--- config.mk ---
export PLATFORM = asap7
export DESIGN_NAME = mem_port_arbiter_flat
export DESIGN_NICKNAME = d
export VERILOG_FILES = /design/src/rtl/mem_port_arbiter_if.sv /design/src/rtl/mem_port_arbiter.sv /design/src/flat_wrapper.sv
export SDC_FILE = /design/constraint.sdc
export NUM_CORES = 1
export LEC_CHECK = 0
export BUFFER_PORTS_ARGS = -buffer_cell BUFx2_ASAP7_75t_R
export CAP_MARGIN = 10
export CORE_UTILIZATION = 39
export CORNER = BC
export CTS_CLUSTER_SIZE = 8
export DETAILED_ROUTE_END_ITERATION = 10
export PLACE_DENSITY = 0.94
export SLEW_MARGIN = 0
export SYNTH_ARGS = -nofsm -noshare
export SYNTH_HDL_FRONTEND = slang
export SYNTH_SLANG_ARGS = --single-unit
--- constraint.sdc ---
# times in ps, capacitances in fF
create_clock -name clk -period 330 [get_ports clk]
set_clock_uncertainty 20 [all_clocks]
set_input_delay 49.5 -clock clk [delete_from_list [all_inputs] [get_ports clk]]
set_output_delay 49.5 -clock clk [all_outputs]
set_load 1 [all_outputs]
--- src/rtl/mem_port_arbiter_if.sv ---
`default_nettype none
// ----------------------------------------------------------------------------
// mem_port_arbiter_if : I-fetch, load/store and memory port bundle
// Rev 1.0
// ----------------------------------------------------------------------------
interface mem_port_arbiter_if;
  // Instruction-fetch requester
  logic        i_req_valid;
  logic        i_req_ready;
  logic [31:0] i_req_addr;
  logic        i_rsp_valid;
  logic [31:0] i_rsp_data;
  logic        i_rsp_err;

  // Load/store requester
  logic        d_req_valid;
  logic        d_req_ready;
  logic [31:0] d_req_addr;
  logic        d_req_we;
  logic [3:0]  d_req_mask;
  logic [31:0] d_req_wdata;
  logic        d_rsp_valid;
  logic [31:0] d_rsp_data;
  logic        d_rsp_err;

  // Memory port 0
  logic        mem_wr_en;
  logic [3:0]  mem_wr_mask;
  logic [31:0] mem_addr;
  logic [31:0] mem_wdata;
  logic [31:0] mem_rdata;

  // Arbiter view
  modport slave (
    input  i_req_valid, i_req_addr,
    output i_req_ready, i_rsp_valid, i_rsp_data, i_rsp_err,
    input  d_req_valid, d_req_addr, d_req_we, d_req_mask, d_req_wdata,
    output d_req_ready, d_rsp_valid, d_rsp_data, d_rsp_err,
    output mem_wr_en, mem_wr_mask, mem_addr, mem_wdata,
    input  mem_rdata
  );

  // Requester / memory-model view
  modport master (
    output i_req_valid, i_req_addr,
    input  i_req_ready, i_rsp_valid, i_rsp_data, i_rsp_err,
    output d_req_valid, d_req_addr, d_req_we, d_req_mask, d_req_wdata,
    input  d_req_ready, d_rsp_valid, d_rsp_data, d_rsp_err,
    input  mem_wr_en, mem_wr_mask, mem_addr, mem_wdata,
    output mem_rdata
  );
endinterface
`default_nettype wire

--- src/rtl/mem_port_arbiter.sv ---
`default_nettype none
// ----------------------------------------------------------------------------
// mem_port_arbiter : shares memory port 0 between I-fetch and load/store.
// Optional MEM_ARB_RR_EN selects round-robin instead of fixed priority.
// Rev 1.0
// ----------------------------------------------------------------------------
module mem_port_arbiter #(
  parameter int unsigned MEM_SIZE = 128,
  parameter int unsigned MAX_WAIT = 4
) (
  input  wire logic         clk,
  input  wire logic         rst,
  mem_port_arbiter_if.slave bus
);

  typedef enum logic [0:0] {
    PORT_I = 1'b0,
    PORT_D = 1'b1
  } port_e;

  // Misaligned or any byte of the word past the end of memory
  function automatic logic addr_bad(input logic [31:0] a);
    addr_bad = (a[1:0] != 2'b00) ||
               (({1'b0, a} + 33'd3) >= 33'(MEM_SIZE));
  endfunction

  logic  gnt_i;
  logic  gnt_d;
  logic  i_bad;
  logic  d_bad;

  assign i_bad = addr_bad(bus.i_req_addr);
  assign d_bad = addr_bad(bus.d_req_addr);

`ifdef MEM_ARB_RR_EN
  logic prio_d_q;
  logic prio_d_d;

  always_comb begin
    gnt_i    = 1'b0;
    gnt_d    = 1'b0;
    prio_d_d = prio_d_q;
    if (!rst) begin
      if (bus.i_req_valid && bus.d_req_valid) begin
        gnt_d = prio_d_q;
        gnt_i = !prio_d_q;
      end else begin
        gnt_i = bus.i_req_valid;
        gnt_d = bus.d_req_valid;
      end
    end
    // Favour whichever port was not served by this handshake
    if (gnt_d) begin
      prio_d_d = 1'b0;
    end else if (gnt_i) begin
      prio_d_d = 1'b1;
    end
  end

  always_ff @(posedge clk) begin
    if (rst) begin
      prio_d_q <= 1'b1;
    end else begin
      prio_d_q <= prio_d_d;
    end
  end
`else
  localparam int unsigned CNT_W = (MAX_WAIT < 1) ? 1 : $clog2(MAX_WAIT + 1);

  logic [CNT_W-1:0] wait_q;
  logic [CNT_W-1:0] wait_d;
  logic             starve;

  assign starve = (wait_q == CNT_W'(MAX_WAIT));

  always_comb begin
    gnt_i  = 1'b0;
    gnt_d  = 1'b0;
    wait_d = wait_q;
    if (!rst) begin
      if (bus.i_req_valid && bus.d_req_valid) begin
        gnt_i = starve;
        gnt_d = !starve;
      end else begin
        gnt_i = bus.i_req_valid;
        gnt_d = bus.d_req_valid;
      end
    end
    // Counter cannot pass MAX_WAIT: at that value I wins any contention
    if (!bus.i_req_valid || gnt_i) begin
      wait_d = '0;
    end else if (!starve) begin
      wait_d = wait_q + CNT_W'(1);
    end
  end

  always_ff @(posedge clk) begin
    if (rst) begin
      wait_q <= '0;
    end else begin
      wait_q <= wait_d;
    end
  end
`endif

  assign bus.i_req_ready = gnt_i;
  assign bus.d_req_ready = gnt_d;

  always_comb begin
    bus.mem_addr    = 32'd0;
    bus.mem_wr_en   = 1'b0;
    bus.mem_wr_mask = 4'd0;
    bus.mem_wdata   = 32'd0;
    if (gnt_d) begin
      bus.mem_addr  = bus.d_req_addr;
      bus.mem_wdata = bus.d_req_wdata;
      if (bus.d_req_we && !d_bad) begin
        bus.mem_wr_en   = 1'b1;
        bus.mem_wr_mask = bus.d_req_mask;
      end
    end else if (gnt_i) begin
      bus.mem_addr = bus.i_req_addr;
    end
  end

  // Response tag: one entry covers the single cycle of memory latency
  logic  tag_vld_q;
  logic  tag_vld_d;
  port_e tag_port_q;
  port_e tag_port_d;
  logic  tag_we_q;
  logic  tag_we_d;
  logic  tag_err_q;
  logic  tag_err_d;

  always_comb begin
    tag_vld_d  = gnt_i || gnt_d;
    tag_port_d = gnt_d ? PORT_D : PORT_I;
    tag_we_d   = gnt_d && bus.d_req_we;
    tag_err_d  = 1'b0;
    if (gnt_d) begin
      tag_err_d = d_bad;
    end else if (gnt_i) begin
      tag_err_d = i_bad;
    end
  end

  always_ff @(posedge clk) begin
    if (rst) begin
      tag_vld_q  <= 1'b0;
      tag_port_q <= PORT_D;
      tag_we_q   <= 1'b0;
      tag_err_q  <= 1'b0;
    end else begin
      tag_vld_q  <= tag_vld_d;
      tag_port_q <= tag_port_d;
      tag_we_q   <= tag_we_d;
      tag_err_q  <= tag_err_d;
    end
  end

  logic        rsp_live;
  logic        rsp_i;
  logic        rsp_d;
  logic [31:0] rsp_data;

  // rst is synchronous, so gate here to drop a response whose cycle is reset
  assign rsp_live = tag_vld_q && !rst;
  assign rsp_i    = rsp_live && (tag_port_q == PORT_I);
  assign rsp_d    = rsp_live && (tag_port_q == PORT_D);
  assign rsp_data = (tag_we_q || tag_err_q) ? 32'd0 : bus.mem_rdata;

  assign bus.i_rsp_valid = rsp_i;
  assign bus.i_rsp_err   = rsp_i && tag_err_q;
  assign bus.i_rsp_data  = rsp_i ? rsp_data : 32'd0;

  assign bus.d_rsp_valid = rsp_d;
  assign bus.d_rsp_err   = rsp_d && tag_err_q;
  assign bus.d_rsp_data  = rsp_d ? rsp_data : 32'd0;

endmodule
`default_nettype wire

--- src/flat_wrapper.sv ---
// flat-port wrapper written by rule: the top's interface ports become plain ports
module mem_port_arbiter_flat 
#(
  parameter int unsigned MEM_SIZE = 128,
  parameter int unsigned MAX_WAIT = 4
)
  (clk, rst, bus_i_req_valid, bus_i_req_addr, bus_i_req_ready, bus_i_rsp_valid, bus_i_rsp_data, bus_i_rsp_err, bus_d_req_valid, bus_d_req_addr, bus_d_req_we, bus_d_req_mask, bus_d_req_wdata, bus_d_req_ready, bus_d_rsp_valid, bus_d_rsp_data, bus_d_rsp_err, bus_mem_wr_en, bus_mem_wr_mask, bus_mem_addr, bus_mem_wdata, bus_mem_rdata);
  mem_port_arbiter_if bus_i ();
  input  wire logic clk;
  input  wire logic rst;
  input wire logic [$bits(bus_i.i_req_valid)-1:0] bus_i_req_valid;
  input wire logic [$bits(bus_i.i_req_addr)-1:0] bus_i_req_addr;
  output wire logic [$bits(bus_i.i_req_ready)-1:0] bus_i_req_ready;
  output wire logic [$bits(bus_i.i_rsp_valid)-1:0] bus_i_rsp_valid;
  output wire logic [$bits(bus_i.i_rsp_data)-1:0] bus_i_rsp_data;
  output wire logic [$bits(bus_i.i_rsp_err)-1:0] bus_i_rsp_err;
  input wire logic [$bits(bus_i.d_req_valid)-1:0] bus_d_req_valid;
  input wire logic [$bits(bus_i.d_req_addr)-1:0] bus_d_req_addr;
  input wire logic [$bits(bus_i.d_req_we)-1:0] bus_d_req_we;
  input wire logic [$bits(bus_i.d_req_mask)-1:0] bus_d_req_mask;
  input wire logic [$bits(bus_i.d_req_wdata)-1:0] bus_d_req_wdata;
  output wire logic [$bits(bus_i.d_req_ready)-1:0] bus_d_req_ready;
  output wire logic [$bits(bus_i.d_rsp_valid)-1:0] bus_d_rsp_valid;
  output wire logic [$bits(bus_i.d_rsp_data)-1:0] bus_d_rsp_data;
  output wire logic [$bits(bus_i.d_rsp_err)-1:0] bus_d_rsp_err;
  output wire logic [$bits(bus_i.mem_wr_en)-1:0] bus_mem_wr_en;
  output wire logic [$bits(bus_i.mem_wr_mask)-1:0] bus_mem_wr_mask;
  output wire logic [$bits(bus_i.mem_addr)-1:0] bus_mem_addr;
  output wire logic [$bits(bus_i.mem_wdata)-1:0] bus_mem_wdata;
  input wire logic [$bits(bus_i.mem_rdata)-1:0] bus_mem_rdata;
  assign bus_i.i_req_valid = bus_i_req_valid;
  assign bus_i.i_req_addr = bus_i_req_addr;
  assign bus_i_req_ready = bus_i.i_req_ready;
  assign bus_i_rsp_valid = bus_i.i_rsp_valid;
  assign bus_i_rsp_data = bus_i.i_rsp_data;
  assign bus_i_rsp_err = bus_i.i_rsp_err;
  assign bus_i.d_req_valid = bus_d_req_valid;
  assign bus_i.d_req_addr = bus_d_req_addr;
  assign bus_i.d_req_we = bus_d_req_we;
  assign bus_i.d_req_mask = bus_d_req_mask;
  assign bus_i.d_req_wdata = bus_d_req_wdata;
  assign bus_d_req_ready = bus_i.d_req_ready;
  assign bus_d_rsp_valid = bus_i.d_rsp_valid;
  assign bus_d_rsp_data = bus_i.d_rsp_data;
  assign bus_d_rsp_err = bus_i.d_rsp_err;
  assign bus_mem_wr_en = bus_i.mem_wr_en;
  assign bus_mem_wr_mask = bus_i.mem_wr_mask;
  assign bus_mem_addr = bus_i.mem_addr;
  assign bus_mem_wdata = bus_i.mem_wdata;
  assign bus_i.mem_rdata = bus_mem_rdata;
  mem_port_arbiter #(.MEM_SIZE(MEM_SIZE), .MAX_WAIT(MAX_WAIT)) u_core (.clk(clk), .rst(rst), .bus(bus_i));
endmodule
==> out/results.md, run 1 <==
### Timing
* 0 — Max Transition Viols Final
* 154 ps — Worst-Margin Slew
* 2960 MHz — maximum clock frequency
* 102% — Period Utilization, post-route
* 4 — Finish-stage setup viols
* -28.1 ps — setup TNS
* 337 ps — Tmin final
* 52.0% — headroom to the max-slew limit
* true — unrepaired setup endpoints after global routing
* 0 — hold violation total from the final report
* -7.34 ps — setup ws final

### Die
* 276 — I/O pin count
* 11.6 um — DIE WIDTH
* 39.9% — initial core utilization
* 35 — count of standard-cell rows
* 135 um2 — die footprint
* 11.6 um — Die Span Y
* 90.8 um2 — core footprint

### Placed design
* 0.658 — final weighted congestion in routability-driven placement
* 1440 um — post-detailed-placement half-perimeter wirelength
* -22.3 ps — worst slack, placed
* 275 — Port Buffer Count
* 59.7 um2 — DP Area

### Synth
* DFFHQNx1_ASAP7_75t_R — predominant post-synthesis flop cell
* 346 — count of mapped cells out of synthesis
* AND3x1_ASAP7_75t_R — Yosys top cell by area
* 20.8% — area share of the leading cell type in the synthesized netlist
* AND3x1_ASAP7_75t_R — count leader, synth
* 483 — synthesized netlist net count
* 0% — fraction of synthesis flops using an asynchronous set or reset pin
* 5.63% — sequential fraction of the synthesis area
* 1 — Synth warnings
* 36.2 um2 — synthesized area
* 7 — flip-flop and latch count after synthesis
* 0.105 um2 — synthesized area divided by synthesized cell count
* AND3x1_ASAP7_75t_R (21%), AND2x2_ASAP7_75t_R (12%), AO22x1_ASAP7_75t_R (12%), AND4x1_ASAP7_75t_R (7.9%), DFFHQNx1_ASAP7_75t_R (5.6%) — Area contributors post-synth
* AND3x1_ASAP7_75t_R (86), AND2x2_ASAP7_75t_R (51), AO22x1_ASAP7_75t_R (34) — most numerous cell types in the synthesized netlist
* 34 — post-synth cell types

### Global routing
* 14.0% — total routing usage reported by global routing
* 0 — sum of overflow across all layers after global routing
* 2470 um — first-pass GRT wire length
* 68 — maximum number of pins on one net before global-route repair
* 4,947 — number of global-route vias before repair

### Layout
* 68.0% — final design utilization
* 61.7 um2 — post-route cell area
* 0 — number of diodes added for antenna fixing
* 781 — number of nets in the final layout
* 70.3% — area delta synth->final
* 65.0% — share of final-layout standard cells stronger than drive strength 1

### Drt
* 1660 um — aggregate routed wire length
* 0 — number of nets still failing antenna checks after routing
* 2.33 um — per-cell routed wire length
* 4 — number of iterations in the first detailed-routing pass
* 67 — count of routing violations after the opening detailed-route iteration
* 4,988 — vias after detailed routing
* 7.00 — via density per instance
* 0 — total DRC errors in the routed layout

### Critical path
* 5 — crit-path max FO
* u_core.wait_q[2] — reg2reg start
* 261 ps — WP data required
* bus_d_req_addr[10] — launching element of the worst setup path
* in -> out — Setup Crit Path Kind
* output port — endpoint kind of the worst setup timing path
* input pin — Worst setup SP type
* 268 ps — critical path data arrival time

### Min path
* in -> reg — type of the most critical hold path
* bus_d_req_we — Min-Delay Startpoint

### Clock network
* 3 — number of clock buffers inserted by TritonCTS
* 11 ps — clock-pin transition on the worst setup and hold timing paths
* 1 — level count of the clock H-tree
* 0 — quantity of hold-fixing buffers added after cts
* built — CTS tree
* 7 — TritonCTS Sinks
* 27 ps — insertion delay to the later sink of the worst-skew pair
* BUFx2_ASAP7_75t_R — CTS root buffer
* 2 — Max clock buf depth

### Outcome
* finished with violations — status
* setup timing — failing checks

### Power and ir drop
* 41.9 nW — Lkg Pwr
* 1.52 mV — maximum vdd drop
* 3640 mW/mm2 — power per unit of standard cell area

### Flow run
* 0 — number of max-capacitance violations reported

[flip-flops by register name, indices dropped and copies added, names as in the netlist]
name / count
u_core.tag_port_q: 1
u_core.tag_we_q: 1
u_core.wait_q: 3
u_core.tag_err_q: 1
u_core.tag_vld_q: 1
[final cells by class]
type	count	area, um2
multi-input combinational	295	31.8
fill	425	29.1
timing repair buffer	320	24.8
sequential	7	2.04
tap	70	2.04
inverter	17	0.744
clock buffer	4	0.292
[routing by layer]
layer	vias to the layer above	part of all wire, %	routed length [um]	GRT usage, %
M6	0	0	0	0
M2	2497	27	444	23.0
M7	-	0	0	0
M4	106	21	342	11.0
M5	2	5.1	85	4.16
M3	474	47	785	30.3
M1	1909	-	-	-
[final timing paths]
kind                                           end  slack [ps]  cells past startpoint
worst max-delay path            bus_mem_wr_mask[2]          -7                     11
worst min-delay path               u_core.tag_we_q          17                      2
worst max register to register    u_core.tag_err_q         136                      5
worst min register to register    u_core.wait_q[0]          41                      1
[cells in the final DEF (no fill, tap or decap), types with 5 or more instances in the layout]
cell type / n
AND4x1_ASAP7_75t_R: 27
AND5x1_ASAP7_75t_R: 10
AND3x1_ASAP7_75t_R: 86
BUFx6f_ASAP7_75t_R: 10
BUFx2_ASAP7_75t_R: 267
AO22x1_ASAP7_75t_R: 34
XOR2x2_ASAP7_75t_R: 7
XNOR2x2_ASAP7_75t_R: 8
BUFx3_ASAP7_75t_R: 45
OA21x2_ASAP7_75t_R: 6
INVx1_ASAP7_75t_R: 17
DFFHQNx1_ASAP7_75t_R: 7
NAND2x1_ASAP7_75t_R: 5
AND2x2_ASAP7_75t_R: 51
AO21x1_ASAP7_75t_R: 7
AOI21x1_ASAP7_75t_R: 7
OA211x2_ASAP7_75t_R: 6
[critical path, stage by stage]
cell and delay, ps:
BUFx6f_ASAP7_75t_R 9, AND4x2_ASAP7_75t_R 30, BUFx6f_ASAP7_75t_R 15, AND4x1_ASAP7_75t_R 26
BUFx3_ASAP7_75t_R 16, AND2x2_ASAP7_75t_R 14, AO21x1_ASAP7_75t_R 14, AND5x2_ASAP7_75t_R 30
AND4x2_ASAP7_75t_R 35, AND2x4_ASAP7_75t_R 16, BUFx6f_ASAP7_75t_R 11
[cell families after synthesis]
logic type | share of synthesized area, %
AO/OA/AOI/OAI | 23.5
XOR/XNOR | 7.12
flip-flops | 5.63
AND/OR/NAND/NOR | 55.9
buffers and inverters | 7.88
[stage by stage]
stage / power (mW) / hold WS (ps) / instances
after floorplan: 0.105 / 33.3 / 346
after global placement: 0.191 / 37.4 / 704
after detailed placement: 0.193 / 39.5 / 704
after CTS: 0.223 / 17.3 / 713
after global routing: 0.232 / 16.7 / 713
final: 0.225 / 17.3 / 713
[power by group]
group / total (mW) / switching, mW / internal [mW]
logic: 0.163 / 0.0751 / 0.0876
registers: 0.0341 / 0.000930 / 0.0332
clock network: 0.0277 / 0.0118 / 0.0159
total: 0.225 / 0.0878 / 0.137
[what timing repair did]
| item | CTS | global route |
|---|---|---|
| pin swaps | 15 | 1 |
| setup buffers | 5 | 0 |
| gates resized for setup | 26 | 4 |
| setup endpoints to repair | 5 | 5 |
Note: power is estimated with default switching activity, not from simulation.
==> run 2: changes to the inputs <==
--- a/config.mk
+++ b/config.mk
@@ -5,7 +5,7 @@
 export SDC_FILE = /design/constraint.sdc
 export NUM_CORES = 1
 export LEC_CHECK = 0
-export BUFFER_PORTS_ARGS = -buffer_cell BUFx2_ASAP7_75t_R
+export BUFFER_PORTS_ARGS = -buffer_cell BUFx3_ASAP7_75t_R
 export CAP_MARGIN = 10
 export CORE_UTILIZATION = 39
 export CORNER = BC
==> run 2 against run 1 <==
Net effect: via count about the same; first-iteration DRC count up 87%; design area up 5.6%; critical endpoint is now bus_mem_wr_mask[3]; register-to-register slack better by 4 ps; total power up 9.2%; final cell count down 0.70%; the run still ends with setup timing unresolved; count of clock-buffer cells in the layout unchanged; utilization up 3.8 points.
==> out/results.md, run 2 (same netlist as run 1, synthesis figures left out) <==
### Layout
* 0 — number of diodes added for antenna fixing
* BUFx3_ASAP7_75t_R (304), AND3x1_ASAP7_75t_R (85), AND2x2_ASAP7_75t_R (51) — top library cells by usage in the layout, fill and taps aside
* 71.8% — final design utilization
* 3 — Largest register FFs
* 65.2 um2 — post-route cell area
* 454 — filler cell count in the final layout
* BUFx3_ASAP7_75t_R — most common library cell in the layout ignoring fill and taps
* u_core.wait_q — register name with the most flops
* 776 — number of nets in the final layout
* 79.8% — area delta synth->final
* 708 — Finished Layout Cells
* 64.9% — share of final-layout standard cells stronger than drive strength 1

### Global routing
* 4,830 — number of global-route vias before repair
* 14.4% — total routing usage reported by global routing
* 0 — sum of overflow across all layers after global routing
* 2530 um — first-pass GRT wire length
* 65 — maximum number of pins on one net before global-route repair

### Min path
* in -> reg — type of the most critical hold path

### Critical path
* 5 — count of cells along the worst register-to-register path
* BUFx6f, AND4x2, BUFx6f, AND4x1, BUFx3, AND2x2, AO21x1, AND5x2, AND4x2, AND2x4, BUFx6f — crit path cell chain
* 261 ps — WP data required
* 5 — crit-path max FO
* output port — endpoint kind of the worst setup timing path
* in -> out — Setup Crit Path Kind
* BUFx6f_ASAP7_75t_R — dominant cell type by count on the critical path
* u_core.wait_q[2] — reg2reg start
* u_core.tag_err_q — FF-to-FF End
* AND4x2_ASAP7_75t_R — Critical-path top delay cell
* 140 ps — reg-to-reg setup timing slack
* input pin — Worst setup SP type
* bus_d_req_addr[10] — launching element of the worst setup path
* 265 ps — critical path data arrival time
* bus_mem_wr_mask[3] — last element of the critical path
* 34 ps — critical path's largest stage delay

### Placed design
* 0.647 — final weighted congestion in routability-driven placement
* 275 — Port Buffer Count
* 1460 um — post-detailed-placement half-perimeter wirelength
* 701 — dpl cells
* 63.5 um2 — DP Area

### Drt
* 4,986 — vias after detailed routing
* 1680 um — aggregate routed wire length
* 7.04 — via density per instance
* 125 — count of routing violations after the opening detailed-route iteration
* 2.37 um — per-cell routed wire length
* 0 — total DRC errors in the routed layout
* 4 — number of iterations in the first detailed-routing pass
* 0 — number of nets still failing antenna checks after routing

### Clock network
* 28 ps — insertion delay to the later sink of the worst-skew pair
* BUFx2_ASAP7_75t_R — CTS root buffer
* 11 ps — clock-pin transition on the worst setup and hold timing paths
* 7 — TritonCTS Sinks
* 2 — Max clock buf depth
* 3 — number of clock buffers inserted by TritonCTS
* 0 — quantity of hold-fixing buffers added after cts
* built — CTS tree
* 1 — level count of the clock H-tree

### Flow run
* 0 — number of max-capacitance violations reported

### Timing
* 0 — hold violation total from the final report
* 4 — Finish-stage setup viols
* -4.55 ps — setup ws final
* 160 ps — Worst-Margin Slew
* 0 — Max Transition Viols Final
* 335 ps — Tmin final
* true — unrepaired setup endpoints after global routing
* 101% — Period Utilization, post-route
* 2990 MHz — maximum clock frequency
* 49.9% — headroom to the max-slew limit

### Power and ir drop
* 48.2 nW — Lkg Pwr
* 245 uW — total power consumption of the routed design
* 1.37 mV — maximum vdd drop
* 3760 mW/mm2 — power per unit of standard cell area

### Die
* 35 — count of standard-cell rows
* 135 um2 — die footprint
* 90.8 um2 — core footprint
* 276 — I/O pin count
* 11.6 um — DIE WIDTH
* 11.6 um — Die Span Y
* 39.9% — initial core utilization

### Outcome
* finished with violations — status
* setup timing — failing checks

run 2: cell types whose count changed in the layout (fill, tap and decap cells not counted), sizes merged:
| cell | change |
|---|---|
| BUF | -5 |
run 2: worst max-delay path: cells and delay by family:
kind	cells	cell delay [ps]
and+or+nand+nor	6	149
AOI/OAI and AO/OA	1	14
buffers and inverters	4	51
run 2: where the power goes:
| group | total, mW | switching (mW) | internal (mW) |
|---|---|---|---|
| sequential | 0.0341 | 0.000923 | 0.0332 |
| combinational | 0.183 | 0.0763 | 0.107 |
| clock | 0.0281 | 0.0122 | 0.0160 |
| total | 0.245 | 0.0894 | 0.156 |
run 2: metrics by stage:
| stage | setup WS, ps | TNS, ps | hold slack, ps |
|---|---|---|---|
| finish | -4.55 | -16.5 | 15.8 |
| detailed placement | -19.2 | -81.7 | 39.0 |
| global route | -6.61 | -25.5 | 15.8 |
| global placement | -16.0 | -67.9 | 37.8 |
| floorplan | 6.92 | 0 | 33.3 |
| CTS | -2.55 | -8.81 | 16.1 |
run 2: final cells by class:
cell class	instances	area [um2]	area share [%]
repair buffers	315	28.1	43.2
well taps	70	2.04	3.13
multi-input cells	295	31.9	49.0
clock buffers	4	0.292	0.447
inverters	17	0.744	1.14
flip-flops and latches	7	2.04	3.13
run 2: layer usage:
layer | vias to the layer above | wire length, um | track usage, % | part of all wire (%)
M5 | 2 | 77 | 3.95 | 4.6
M2 | 2464 | 472 | 25.7 | 28
M1 | 1900 | - | - | -
M3 | 525 | 785 | 30.4 | 47
M4 | 95 | 344 | 10.3 | 20
M6 | 0 | 0 | 0 | 0
M7 | - | 0 | 0 | 0
run 2: worst min-delay path by stage:
stage,startpoint,endpoint,slack [ps],cells past startpoint
2_1_floorplan,bus_d_req_we,u_core.tag_we_q,33,1
3_3_place_gp,u_core.wait_q[1],u_core.wait_q[2],38,1
3_5_place_dp,u_core.wait_q[1],u_core.wait_q[2],39,1
4_1_cts,bus_d_req_we,u_core.tag_we_q,16,2
5_1_grt,bus_d_req_we,u_core.tag_we_q,16,2
6_report,bus_d_req_we,u_core.tag_we_q,16,2
run 2: what timing repair did:
action,in CTS,in global routing
resized for setup,18,0
setup endpoints to repair,5,4
cloned,0,0
setup buffers,3,0
pin swaps,15,0
==> run 3: changes to the inputs <==
--- a/config.mk
+++ b/config.mk
@@ -12,6 +12,7 @@
 export CTS_CLUSTER_SIZE = 8
 export DETAILED_ROUTE_END_ITERATION = 10
 export PLACE_DENSITY = 0.94
+export REMOVE_ABC_BUFFERS = 1
 export SLEW_MARGIN = 0
 export SYNTH_ARGS = -nofsm -noshare
 export SYNTH_HDL_FRONTEND = slang
==> run 3 against run 2 <==
Net effect: the run still ends with setup timing unresolved; flip-flop and latch count did not move; non-clock buffer count up 1; critical endpoint is now bus_mem_wr_mask[0]; sequential power barely moved; total power grew 0.41%; setup slack worse by 1.3 ps; via count shrank 2.3%; sequential share of layout area hardly changed; worst hold slack better by 0.18 ps; utilization rose by 0.37 points; critical path type unchanged; largest power group unchanged.
==> out/results.md, run 3 (same netlist as run 1, synthesis figures left out) <==
### Outcome
* finished with violations — status
* setup timing — failing checks

### Drt
* 3 — number of iterations in the first detailed-routing pass
* 1650 um — aggregate routed wire length
* 0 — number of nets still failing antenna checks after routing
* 0 — total DRC errors in the routed layout
* 49 — count of routing violations after the opening detailed-route iteration
* 2.33 um — per-cell routed wire length
* 6.87 — via density per instance
* 4,871 — vias after detailed routing

### Critical path
* 131 ps — reg-to-reg setup timing slack
* in -> out — Setup Crit Path Kind
* 35 ps — critical path's largest stage delay
* bus_d_req_addr[7] — launching element of the worst setup path
* u_core.wait_q[2] — reg2reg start
* input pin — Worst setup SP type
* 5 — count of cells along the worst register-to-register path
* 5 — crit-path max FO
* AND4x2_ASAP7_75t_R — Critical-path top delay cell
* output port — endpoint kind of the worst setup timing path
* u_core.tag_err_q — FF-to-FF End
* 266 ps — critical path data arrival time
* BUFx6f, AND4x2, AND5x2, AND5x1, XNOR2x2, AND5x2, AND4x2, AND2x4, BUFx6f — crit path cell chain
* 261 ps — WP data required

### Min path
* 2 — worst hold path stage count
* in -> reg — type of the most critical hold path
* u_core.tag_we_q — worst-case hold path end point
* bus_d_req_we — Min-Delay Startpoint

### Die
* 39.9% — initial core utilization
* 11.6 um — DIE WIDTH
* 35 — count of standard-cell rows
* 135 um2 — die footprint
* 90.8 um2 — core footprint
* 276 — I/O pin count
* 11.6 um — Die Span Y

### Layout
* 481 — filler cell count in the final layout
* 777 — number of nets in the final layout
* u_core.wait_q — register name with the most flops
* 3 — Largest register FFs
* BUFx3_ASAP7_75t_R — most common library cell in the layout ignoring fill and taps
* 65.1% — share of final-layout standard cells stronger than drive strength 1
* 80.8% — area delta synth->final
* 0 — number of diodes added for antenna fixing
* BUFx3_ASAP7_75t_R (304), AND3x1_ASAP7_75t_R (86), AND2x2_ASAP7_75t_R (51) — top library cells by usage in the layout, fill and taps aside

### Clock network
* built — CTS tree
* BUFx2_ASAP7_75t_R — CTS root buffer
* 1 — level count of the clock H-tree
* 28 ps — insertion delay to the later sink of the worst-skew pair
* 3 — number of clock buffers inserted by TritonCTS
* 7 — TritonCTS Sinks
* 11 ps — clock-pin transition on the worst setup and hold timing paths
* 2 — Max clock buf depth

### Global routing
* 14.0% — total routing usage reported by global routing
* 68 — maximum number of pins on one net before global-route repair
* 2430 um — first-pass GRT wire length
* 4,662 — number of global-route vias before repair
* 0 — sum of overflow across all layers after global routing

### Timing
* 2980 MHz — maximum clock frequency
* 0 — hold violation total from the final report
* true — unrepaired setup endpoints after global routing
* 336 ps — Tmin final
* -5.87 ps — setup ws final
* 108 ps — Worst-Margin Slew
* 0 — Max Transition Viols Final
* 102% — Period Utilization, post-route
* 66.3% — headroom to the max-slew limit
* -22.5 ps — setup TNS
* 4 — Finish-stage setup viols

### Placed design
* 275 — Port Buffer Count
* 0.614 — final weighted congestion in routability-driven placement
* 1440 um — post-detailed-placement half-perimeter wirelength

### Power and ir drop
* 1.29 mV — maximum vdd drop
* 3760 mW/mm2 — power per unit of standard cell area
* 48.3 nW — Lkg Pwr
* 246 uW — total power consumption of the routed design

### Flow run
* 0 — number of max-capacitance violations reported

run 3: changes by cell type in the layout (fill, tap and decap cells not counted):
cell                delta
AND3x1_ASAP7_75t_R     +1
AND3x2_ASAP7_75t_R     +1
AND3x4_ASAP7_75t_R     -2
AND5x1_ASAP7_75t_R     -2
AND5x2_ASAP7_75t_R     +2
BUFx4f_ASAP7_75t_R     -2
BUFx6f_ASAP7_75t_R     +3
run 3: critical path, delay by kind of cell:
| family | cells | cell delay (ps) |
|---|---|---|
| buffers and inverters | 2 | 20 |
| XOR/XNOR | 1 | 22 |
| AND/OR/NAND/NOR | 6 | 172 |
run 3: worst max-delay path by stage:
stage	endpoint	slack, ps
floorplan	bus_mem_wr_mask[0]	-64
global placement	bus_mem_wr_mask[3]	-16
detailed placement	bus_mem_wr_mask[0]	-20
CTS	bus_mem_wr_mask[0]	-5
global route	bus_mem_wr_mask[0]	-9
finish	bus_mem_wr_mask[0]	-6
run 3: through the flow:
step	std cells	utilization (%)	worst slack [ps]	hold WS [ps]	cell area [um2]
6_report	709	72.1	-5.87	15.9	65.5
3_5_place_dp	703	70.1	-19.9	38.6	63.7
3_3_place_gp	703	70.1	-16.3	37.5	63.7
4_1_cts	709	71.9	-5.46	16.5	65.3
5_1_grt	709	72.1	-9.04	14.8	65.5
2_1_floorplan	319	-	-64.1	33.3	34.1
run 3: cell type report:
cell class	count	area [um2]	share of cell area, %
inverters	17	0.744	1.13
well taps	70	2.04	3.12
multi-input cells	295	32.1	48.9
repair buffers	316	28.3	43.3
flip-flops and latches	7	2.04	3.12
clock buffers	4	0.292	0.445
run 3: repair_timing:
action,CTS,global route
endpoints found under the setup margin,5,5
pin swaps,13,3
hold buffers,0,0
setup buffers,2,0
gates resized for setup,19,1
run 3: report_power, final:
| part | internal (mW) | switching [mW] | leakage, nW |
|---|---|---|---|
| Clock | 0.0160 | 0.0124 | 0.174 |
| Sequential | 0.0332 | 0.000903 | 1.11 |
| Combinational | 0.108 | 0.0759 | 47.1 |
run 3: layer usage:
metal | vias up | GRT usage (%) | wire, um
M1 | 1902 | - | -
M2 | 2410 | 25.6 | 489
M3 | 478 | 27.9 | 718
M4 | 81 | 10.6 | 345
M5 | 0 | 4.71 | 95
M6 | 0 | 0 | 0
M7 | - | 0 | 0
